**src/rtl/afifo_if.sv**
```systemverilog
// rtl/afifo_if.sv - handshake bundle between a FIFO and its producer/consumer
//
// Purpose: groups the write and read handshake signals of afifo so that a
// single bus port carries them. The FIFO side uses the slave modport; the
// agent driving writes and reads uses the master modport.
//
// Signals:
//   wren   - write request (master -> slave)
//   wdata  - write data word, dsize bits (master -> slave)
//   wfull  - FIFO holds 2^asize entries (slave -> master)
//   rden   - read request (master -> slave)
//   rdata  - registered read data, dsize bits (slave -> master)
//   rempty - FIFO holds no entries (slave -> master)

interface afifo_if #(
  parameter int dsize = 8
);

  logic             wren;
  logic [dsize-1:0] wdata;
  logic             wfull;
  logic             rden;
  logic [dsize-1:0] rdata;
  logic             rempty;

  modport master (
    output wren,
    output wdata,
    output rden,
    input  wfull,
    input  rdata,
    input  rempty
  );

  modport slave (
    input  wren,
    input  wdata,
    input  rden,
    output wfull,
    output rdata,
    output rempty
  );

endinterface

```
**src/rtl/afifo.sv**
```systemverilog
// rtl/afifo.sv - single-clock FIFO with wrap-bit pointers and registered read data
//
// Purpose: rate-smoothing buffer between a producer and a consumer that share
// the clock wclk. Storage is a 2^asize-entry register array; occupancy is
// tracked by (asize+1)-bit write/read pointers whose MSB is a wrap bit, so
// full and empty are told apart without a separate counter.
//
// Ports:
//   wclk   - the single clock; all state updates on its rising edge
//   wrstn  - asynchronous active-low reset of pointers and rdata
//   bus    - afifo_if slave modport:
//              wren/wdata  write request and data (ignored while wfull)
//              rden        read request (ignored while rempty)
//              rdata       read word, valid after the edge that accepts rden
//              wfull       2^asize entries stored
//              rempty      no entries stored
//
// Parameters:
//   dsize  - data word width in bits; must match the interface instance
//   asize  - address width; depth is 2^asize entries

module afifo #(
  parameter int dsize = 8,
  parameter int asize = 4
) (
  input  logic   wclk,
  input  logic   wrstn,
  afifo_if.slave bus
);

  localparam int depth = 1 << asize;

  logic [dsize-1:0] mem [depth];

  logic [asize:0]   wptr;
  logic [asize:0]   rptr;
  logic [dsize-1:0] rdata_q;

  logic             full;
  logic             empty;
  logic             wr_accept;
  logic             rd_accept;
  logic [asize-1:0] waddr;
  logic [asize-1:0] raddr;

  assign waddr = wptr[asize-1:0];
  assign raddr = rptr[asize-1:0];

  // Equal pointers mean empty; equal addresses with differing wrap bits mean
  // the writer has lapped the reader exactly once, i.e. full.
  assign empty = (wptr == rptr);
  assign full  = (wptr[asize] != rptr[asize]) && (waddr == raddr);

  // Both requests are qualified by the flags as they stand before the edge,
  // so a simultaneous write into an empty FIFO is not bypassed to rdata and
  // a simultaneous write into a full FIFO is dropped while the read proceeds.
  assign wr_accept = bus.wren && !full;
  assign rd_accept = bus.rden && !empty;

  // Storage is not reset: after reset the pointers are equal, so no stale
  // entry can be read before it has been rewritten.
  always_ff @(posedge wclk) begin
    if (wr_accept) begin
      mem[waddr] <= bus.wdata;
    end
  end

  always_ff @(posedge wclk or negedge wrstn) begin
    if (!wrstn) begin
      wptr <= '0;
    end else if (wr_accept) begin
      wptr <= wptr + 1'b1;
    end
  end

  always_ff @(posedge wclk or negedge wrstn) begin
    if (!wrstn) begin
      rptr    <= '0;
      rdata_q <= '0;
    end else if (rd_accept) begin
      rptr    <= rptr + 1'b1;
      rdata_q <= mem[raddr];
    end
  end

  assign bus.rdata  = rdata_q;
  assign bus.rempty = empty;
  assign bus.wfull  = full;

endmodule

```
**src/flat_wrapper.sv**
```systemverilog
// flat-port wrapper written by rule: the top's interface ports become plain ports
module afifo_flat 
#(
  parameter int dsize = 8,
  parameter int asize = 4
)
  (wclk, wrstn, bus_wren, bus_wdata, bus_rden, bus_wfull, bus_rdata, bus_rempty);
  afifo_if #(.dsize(dsize)) bus_i ();
  input  logic wclk;
  input  logic wrstn;
  input wire logic [$bits(bus_i.wren)-1:0] bus_wren;
  input wire logic [$bits(bus_i.wdata)-1:0] bus_wdata;
  input wire logic [$bits(bus_i.rden)-1:0] bus_rden;
  output wire logic [$bits(bus_i.wfull)-1:0] bus_wfull;
  output wire logic [$bits(bus_i.rdata)-1:0] bus_rdata;
  output wire logic [$bits(bus_i.rempty)-1:0] bus_rempty;
  assign bus_i.wren = bus_wren;
  assign bus_i.wdata = bus_wdata;
  assign bus_i.rden = bus_rden;
  assign bus_wfull = bus_i.wfull;
  assign bus_rdata = bus_i.rdata;
  assign bus_rempty = bus_i.rempty;
  afifo #(.dsize(dsize), .asize(asize)) u_core (.wclk(wclk), .wrstn(wrstn), .bus(bus_i));
endmodule
```
**config.mk**
```make
export PLATFORM = asap7
export DESIGN_NAME = afifo_flat
export DESIGN_NICKNAME = d
export VERILOG_FILES = /design/src/rtl/afifo_if.sv /design/src/rtl/afifo.sv /design/src/flat_wrapper.sv
export SDC_FILE = /design/constraint.sdc
export NUM_CORES = 1
export LEC_CHECK = 0
export BUFFER_PORTS_ARGS = -buffer_cell BUFx2_ASAP7_75t_R
export CAP_MARGIN = 20
export CORE_ASPECT_RATIO = 0.6
export CORE_MARGIN = 1.2
export CORE_UTILIZATION = 45
export CORNER = TC
export DETAILED_ROUTE_END_ITERATION = 7
export HOLD_SLACK_MARGIN = 5.0
export MAX_ROUTING_LAYER = M5
export PLACE_DENSITY = 0.65
export SYNTH_ARGS = -nofsm -noshare
export SYNTH_HDL_FRONTEND = slang
export SYNTH_SLANG_ARGS = --single-unit
export TNS_END_PERCENT = 10
```
**constraint.sdc**
```tcl
# times in ps, capacitances in fF
create_clock -name wclk -period 500 [get_ports wclk]
set_clock_uncertainty 5 [all_clocks]
set_input_delay 75 -clock wclk [delete_from_list [all_inputs] [get_ports wclk]]
set_output_delay 75 -clock wclk [all_outputs]
set_load 3 [all_outputs]
```
==> run metrics, run 1 <==
crit end category=primary output; R2R cell count=5; Worst Path Arrival=383 ps; synth unique cells=30; M2 WL=980 µm; pin count of the biggest net entering global routing=54; reg2reg end=u_core.mem[7][1]; RePlAce Congestion=0.671; Syn Area/Cell=0.135 µm²; via count=6617; Tcrit/Tclk final=0.926; critical path's slowest cell=DFFASRHQNx1; die area=311 µm²; Fmax=2160 MHz; Std-Cell Rows=42; Port Buffer Count=21; Global Route Usage Sum=0.114; # IOs=22; Crit path required time=420 ps; PD cells=19500 nW/µm²; slowest stage delay, CP=98 ps; # Post-CTS Setup Buffers=0; yosys warns=1; Die Ht=14.2 µm; share of cells above drive strength 1=0.300; initial core utilization=0.468; status=finished clean; CTS sink cnt=146; RR Startpoint=u_core.wptr[1]; clock insertion delay at the later pin of the skew report=85 ps; most common library cell in the layout ignoring fill and taps=NOR2x1; critical path, cell by cell=XOR2x2, OR5x2, INVx1, BUFx2; vias in the first global route=5887; Vias/cell=7.65; remaining global-route overflow=0; Detailed Route WL=2180 µm; Synth top area share=0.360; Startpoint Class=register; Syn Std Cell Area=104 µm²; FF-to-FF setup slack=111 ps; P&R area growth vs syn=3.38%; leading area contributor after synthesis=DFFHQNx1; HP Class=input pin to asynchronous set/reset pin; CP bufs+invs=2; commonest cells after routing, fill and taps aside=NOR2x1 (133), DFFHQNx1 (128), AO21x1 (75), INVx1 (68), AO21x2 (66); clock-pin transition on the worst setup and hold timing paths=15 ps; Crit Path Max Fanout=20; root buf cell=BUFx4; Longest Clk Path Bufs=2; Hold Fails Final Rpt=0; max cap viols=0; Cells after Synth=769; Slew @ Worst Pin=162 ps; final period demand of the worst path=463 ps; TNS Setup=0 ps; routed wire length on M3=908 µm; unrepaired setup endpoints after global routing=no; Synth area leaders=DFFHQNx1 (36%), NOR2x1 (11%), DFFASRHQNx1 (6.6%); Horiz. Die Dim=22.0 µm; H-tree depth=4; post-DP HPWL=1470 µm; CP delay by family, top=flip-flops; maximum VDD drop=0.00540 V; P_leak=0.0804 µW; TritonRoute pass-1 iters=4; ANT nets after route=0; Final nets=780; core area=222 µm²; Yosys reg bits=146; TritonCTS clock tree=done; first-pass GRT wire length=3340 µm; CP Class=register to primary output; wire per inst=2.52 µm; post-CTS sizing=0; DRC=0; Setup Viol. Count Final=0; cts bufs inserted=17; Seq/Total Area, Yosys=0.426; M4 WL post-DR=262 µm; Layout Utilization=0.483; DRT iter0 DRCs=149; Max transition margin=0.494; Final Max Slew Viols=0; # diodes=0
what timing repair did:
item                                    in CTS  in global routing
hold buffers                                 1                  0
endpoints found under the setup margin       0                  0
endpoints found under the hold margin       18                  0
power breakdown:
group          switching [µW]  internal, µW  leakage, µW
Clock                     138           212      0.00794
Sequential                150           685       0.0327
Combinational             418           485       0.0397
Total                     706          1380       0.0804
per-layer routing:
metal	part of all wire	track usage	vias up
M4	0.12	0.0361	33
M3	0.42	0.146	384
M5	0.013	0.0149	0
M7	0	-	-
M1	-	-	2542
M2	0.45	0.232	3658
M6	0	-	0
through the flow:
stage	hold slack, ps	setup slack [ps]	cell area, µm²	instances	total power [µW]
final	10.1	37.2	107	865	2090
after global routing	7.28	25.9	107	865	2160
after global placement	62.8	120	102	832	1730
after CTS	9.04	39.0	107	865	2090
after floorplan	48.8	187	104	786	1670
after detailed placement	63.5	111	102	832	1740
synthesized netlist by cell type:
cell type	count
OR5x2	1
INVx1	68
BUFx6f	18
BUFx3	8
OA33x2	2
NAND2x1	59
XOR2x1	1
TIEHIx1	1
AND3x1	6
OA21x2	9
AO21x1	75
OR5x1	1
BUFx4f	1
BUFx12f	6
OA211x2	58
AO22x1	6
BUFx2	32
NOR2x1	133
DFFHQNx1	128
OR4x1	15
AND5x2	6
AO21x2	66
XNOR2x1	1
AND4x1	11
AOI22x1	6
XNOR2x2	8
XOR2x2	6
AND2x2	18
DFFASRHQNx1	18
OR3x1	1
how the worst max path moves through the flow:
stage,to,from,slack [ps],cells past startpoint
4_1_cts,bus_wfull,u_core.wptr[3],39,4
6_report,bus_wfull,u_core.wptr[1],37,4
3_3_place_gp,u_core.mem[7][1],u_core.wptr[3],120,5
5_1_grt,bus_wfull,u_core.wptr[3],26,4
3_5_place_dp,u_core.mem[7][1],u_core.wptr[3],111,5
2_1_floorplan,u_core.mem[12][5],u_core.rptr[3],187,7
area by class of cell:
class / count / area [µm²]
sequential: 146 / 44.1
multi-input combinational: 489 / 49.2
tap: 84 / 2.45
inverter: 68 / 2.97
fill: 1079 / 114
clock buffer: 28 / 5.19
tie: 18 / 0.787
clock inverter: 4 / 0.335
timing repair buffer: 28 / 2.13
kinds of logic after synthesis:
family	share of synthesized area
xor gates and xnor gates	0.0250
and+or+nand+nor	0.228
AOI/OAI and AO/OA	0.221
DFF	0.426
other	0.000422
buffers and inverters	0.0996
registers in the layout (all words and copies together) (netlist names):
name and flops:
u_core.rptr 5, u_core.bus.rdata 8, u_core.mem 128, u_core.wptr 5
Note: power is estimated with default switching activity, not from simulation.
==> run 2: changes to the inputs <==
Clock period 500 ps to 450 ps, I/O delays scaled along.
==> run metrics, run 2 (synthesis gave the netlist of run 1 again) <==
root buf cell=BUFx4; Clock Power Share=0.192; FF-to-FF setup slack=90 ps; final period demand of the worst path=422 ps; critical path's slowest cell=OR5x2; busiest layer in global routing=M2; Worst Path Arrival=349 ps; PD cells=22000 nW/µm²; Global Route Usage Sum=0.111; cts bufs inserted=17; core area=222 µm²; ANT nets after route=0; Crit Path Max Fanout=20; most common library cell in the layout ignoring fill and taps=NOR2x1; CP bufs+invs=3; PnR worst setup slack=28.4 ps; Die Ht=14.2 µm; slowest stage delay, CP=87 ps; first-pass GRT wire length=3250 µm; RePlAce Congestion=0.625; via count=6617; Std-Cell Rows=42; DRT iter0 DRCs=214; Crit path required time=378 ps; clock-pin transition on the worst setup and hold timing paths=16 ps; pin count of the biggest net entering global routing=44; Place WS=74.2 ps; vias in the first global route=5910; Sw Ratio=0.328; Tcrit/Tclk final=0.937; Longest Clk Path Bufs=2; die area=311 µm²; Slew @ Worst Pin=161 ps; TNS Setup=0 ps; max cap viols=0; Int Power=1610 µW; TritonCTS clock tree=done; CP Depth=5; Port Buffer Count=21; Startpoint Class=register; Fillers=1055; max FFs per register=128; # IOs=22; crit end category=primary output; Layout Utilization=0.492; maximum VDD drop=0.00724 V; Final nets=788; commonest cells after routing, fill and taps aside=NOR2x1 (133), DFFHQNx1 (128), AO21x1 (75), INVx1 (68), AO21x2 (66); R2R cell count=6; grt M3 use=0.148; CP startpoint=u_core.wptr[1]; largest register by flop count=u_core.mem; Max transition margin=0.498; critical path, cell by cell=BUFx3, XOR2x2, OR5x2, INVx1, BUFx2; status=finished clean; M4 usage=0.0331; Setup Viol. Count Final=0; remaining global-route overflow=0; HP Class=input pin to asynchronous set/reset pin; CTS sink cnt=146; Final Max Slew Viols=0; H-tree depth=4; share of cells above drive strength 1=0.307; reg2reg end=u_core.mem[13][5]; RR Startpoint=u_core.wptr[1]; CP delay by family, top=buffers and inverters; Reg power frac=0.382; initial core utilization=0.468; M2 Usage GRT=0.223; P&R area growth vs syn=5.22%; Vias/cell=7.58; unrepaired setup endpoints after global routing=no; Fmax=2370 MHz; wire per inst=2.43 µm; # diodes=0; power share of the combinational group=0.426; post-DP HPWL=1420 µm; Detailed Route WL=2120 µm; DRC=0; CP Class=register to primary output; TritonRoute pass-1 iters=4; Horiz. Die Dim=22.0 µm; P_leak=0.0834 µW; Psw=786 µW; clock insertion delay at the later pin of the skew report=85 ps; Worst Setup EP=bus_wfull; Hold Fails Final Rpt=0
[run 2: changes by cell type in the layout (fill, tap and decap cells not counted), sizes merged]
cell | previous run | this run
BUF | 56 | 63
INV | 72 | 73
[run 2: repair_timing]
action | CTS | global route
resized for setup | 0 | 0
setup endpoints to repair | 0 | 1
endpoints found under the hold margin | 18 | 0
setup buffers | 0 | 3
hold buffers | 2 | 0
[run 2: worst register-to-register path, delay by kind of cell (launching register included)]
| family | cells | stage delay (ps) |
|---|---|---|
| compound gates | 1 | 30 |
| xor+xnor | 1 | 38 |
| buf+inv | 1 | 31 |
| flops | 1 | 55 |
| simple gates | 3 | 194 |
[run 2: final cells by class]
cell class / instances / area (µm²) / area share
Multi-Input combinational cell: 489 / 49.2 / 0.451
Sequential cell: 146 / 44.1 / 0.405
Clock buffer: 27 / 6.25 / 0.0573
Inverter: 68 / 2.97 / 0.0273
Timing Repair Buffer: 36 / 2.87 / 0.0263
Tap cell: 84 / 2.45 / 0.0225
Tie cell: 18 / 0.787 / 0.00722
Clock inverter: 5 / 0.437 / 0.00401
[run 2: how the worst min path moves through the flow]
stage / end / cells after the start
finish: u_core.bus.rdata[4] / 3
global route: u_core.bus.rdata[4] / 3
CTS: u_core.bus.rdata[4] / 3
detailed placement: u_core.wptr[4] / 1
global placement: u_core.wptr[4] / 1
floorplan: u_core.bus.rdata[0] / 0
[run 2: power groups by stage]
stage,Clock (µW),Sequential (µW),Combinational (µW)
after global routing,475,927,1070
after CTS,462,921,1010
after floorplan,0,912,942
after global placement,0,931,996
after detailed placement,0,932,1000
final,460,915,1020
[run 2: stage by stage]
step / power [µW] / cell area, µm² / instances / hold WS (ps)
5_1_grt: 2480 / 109 / 873 / 13.5
3_3_place_gp: 1930 / 102 / 836 / 62.6
6_report: 2400 / 109 / 873 / 17.0
4_1_cts: 2390 / 109 / 870 / 16.4
2_1_floorplan: 1850 / 104 / 786 / 41.3
3_5_place_dp: 1940 / 102 / 836 / 62.8
[run 2: metal layers]
metal | share of wire | up-vias | wire length (µm)
M1 | - | 2558 | -
M2 | 0.45 | 3638 | 952
M3 | 0.43 | 383 | 904
M4 | 0.11 | 38 | 228
M5 | 0.015 | 0 | 32
M6 | 0 | 0 | 0
M7 | 0 | - | 0
==> run 3: changes to the inputs <==
Settings changed: CAP_MARGIN 20 to unset, PLACE_DENSITY 0.65 to 0.75.
==> run metrics, run 3 (synthesis gave the netlist of run 1 again) <==
Global Route Usage Sum=0.105; cts bufs inserted=17; vias in the first global route=5601; final hold slack=17.9 ps; M4 WL post-DR=242 µm; Detailed Route WL=2020 µm; PD cells=21400 nW/µm²; commonest cells after routing, fill and taps aside=NOR2x1 (133), DFFHQNx1 (128), AO21x1 (75), INVx1 (68), AO21x2 (66); TritonRoute pass-1 iters=4; post-CTS sizing=0; Final Max Slew Viols=0; pin count of the biggest net entering global routing=46; initial core utilization=0.468; Max transition margin=0.500; total placed cells including tap cells=835; clock-pin transition on the worst setup and hold timing paths=16 ps; Setup Viol. Count Final=0; wire per inst=2.32 µm; die area=311 µm²; Std-Cell Rows=42; share of cells above drive strength 1=0.304; root buf cell=BUFx4; remaining global-route overflow=0; Horiz. Die Dim=22.0 µm; Worst Path Arrival=369 ps; # diodes=0; Fmax=2270 MHz; maximum VDD drop=0.00543 V; CP Class=register to primary output; P_leak=0.0810 µW; Final nets=788; most common library cell in the layout ignoring fill and taps=NOR2x1; R2R cell count=5; crit end category=primary output; HP Class=input pin to asynchronous set/reset pin; slowest stage delay, CP=91 ps; CTS sink cnt=146; clock insertion delay at the later pin of the skew report=85 ps; Crit Path Max Fanout=20; core area=222 µm²; RR Startpoint=u_core.rptr[1]; FF-to-FF setup slack=63 ps; Startpoint Class=register; Tot Pwr=2310 µW; ANT nets after route=0; M2 WL=927 µm; H-tree depth=4; Longest Clk Path Bufs=2; # IOs=22; final period demand of the worst path=441 ps; status=finished clean; Tcrit/Tclk final=0.981; post-DP HPWL=1350 µm; TNS Setup=0 ps; critical path's slowest cell=OR5x2; max FFs per register=128; TritonCTS clock tree=done; reg2reg end=u_core.mem[15][2]; DRC=0; Slew @ Worst Pin=160 ps; RePlAce Congestion=0.611; DRT iter0 DRCs=192; Port Buffer Count=21; critical path, cell by cell=XOR2x2, OR5x2, INVx1, BUFx2; Die Ht=14.2 µm; first-pass GRT wire length=3090 µm; Hold Fails Final Rpt=0; routed wire length on M3=801 µm; Vias/cell=7.55; via count=6569; unrepaired setup endpoints after global routing=no; Crit path required time=378 ps; largest register by flop count=u_core.mem; fin cells=870; max cap viols=0; P&R area growth vs syn=3.83%
## run 3: changes by cell type in the layout (fill, tap and decap cells not counted), sizes merged
cell	before	now
INV	73	70
## run 3: stage by stage
| step | util | setup WS (ps) | area [µm²] |
|---|---|---|---|
| 2_1_floorplan | - | 137 | 104 |
| 3_3_place_gp | 0.460 | 71.3 | 102 |
| 3_5_place_dp | 0.460 | 68.7 | 102 |
| 4_1_cts | 0.484 | 9.75 | 107 |
| 5_1_grt | 0.486 | 1.00 | 108 |
| 6_report | 0.486 | 8.77 | 108 |
## run 3: final cells by class
cell class | instances | area (µm²)
fillers | 1042 | 114
multi-input cells | 489 | 49.2
flip-flops and latches | 146 | 44.1
clock buffers | 27 | 4.99
repair buffers | 36 | 2.99
inverters | 68 | 2.97
well taps | 84 | 2.45
tie cells | 18 | 0.787
clock inverters | 2 | 0.146
## run 3: worst max-delay path by stage
stage / endpoint / start / cells past startpoint
floorplan: u_core.mem[12][5] / u_core.rptr[3] / 7
global placement: u_core.mem[7][1] / u_core.wptr[2] / 5
detailed placement: u_core.mem[7][1] / u_core.wptr[2] / 5
CTS: bus_wfull / u_core.wptr[2] / 4
global route: bus_wfull / u_core.wptr[0] / 4
finish: bus_wfull / u_core.wptr[0] / 4
## run 3: repair_timing
action                     4_1_cts  5_1_grt
setup endpoints to repair        0        1
hold endpoints to repair        18        0
setup buffers                    0        4
hold buffers                     2        0
## run 3: where the power goes
part,switching [µW],internal [µW]
Combinational,465,554
Clock,142,225
Sequential,158,762
Total,765,1540
## run 3: layer usage
layer / vias to the layer above / global-route usage / part of all wire
M1: 2557 / - / -
M2: 3564 / 0.227 / 0.46
M3: 406 / 0.127 / 0.40
M4: 42 / 0.0209 / 0.12
M5: 0 / 0.0232 / 0.024
M6: 0 / - / 0
M7: - / - / 0
## run 3: critical path, delay by kind of cell (launching register included)
| kind | cells | cell delay, ps |
|---|---|---|
| simple gates | 1 | 91 |
| flops | 1 | 90 |
| buf+inv | 2 | 55 |
| xor+xnor | 1 | 45 |
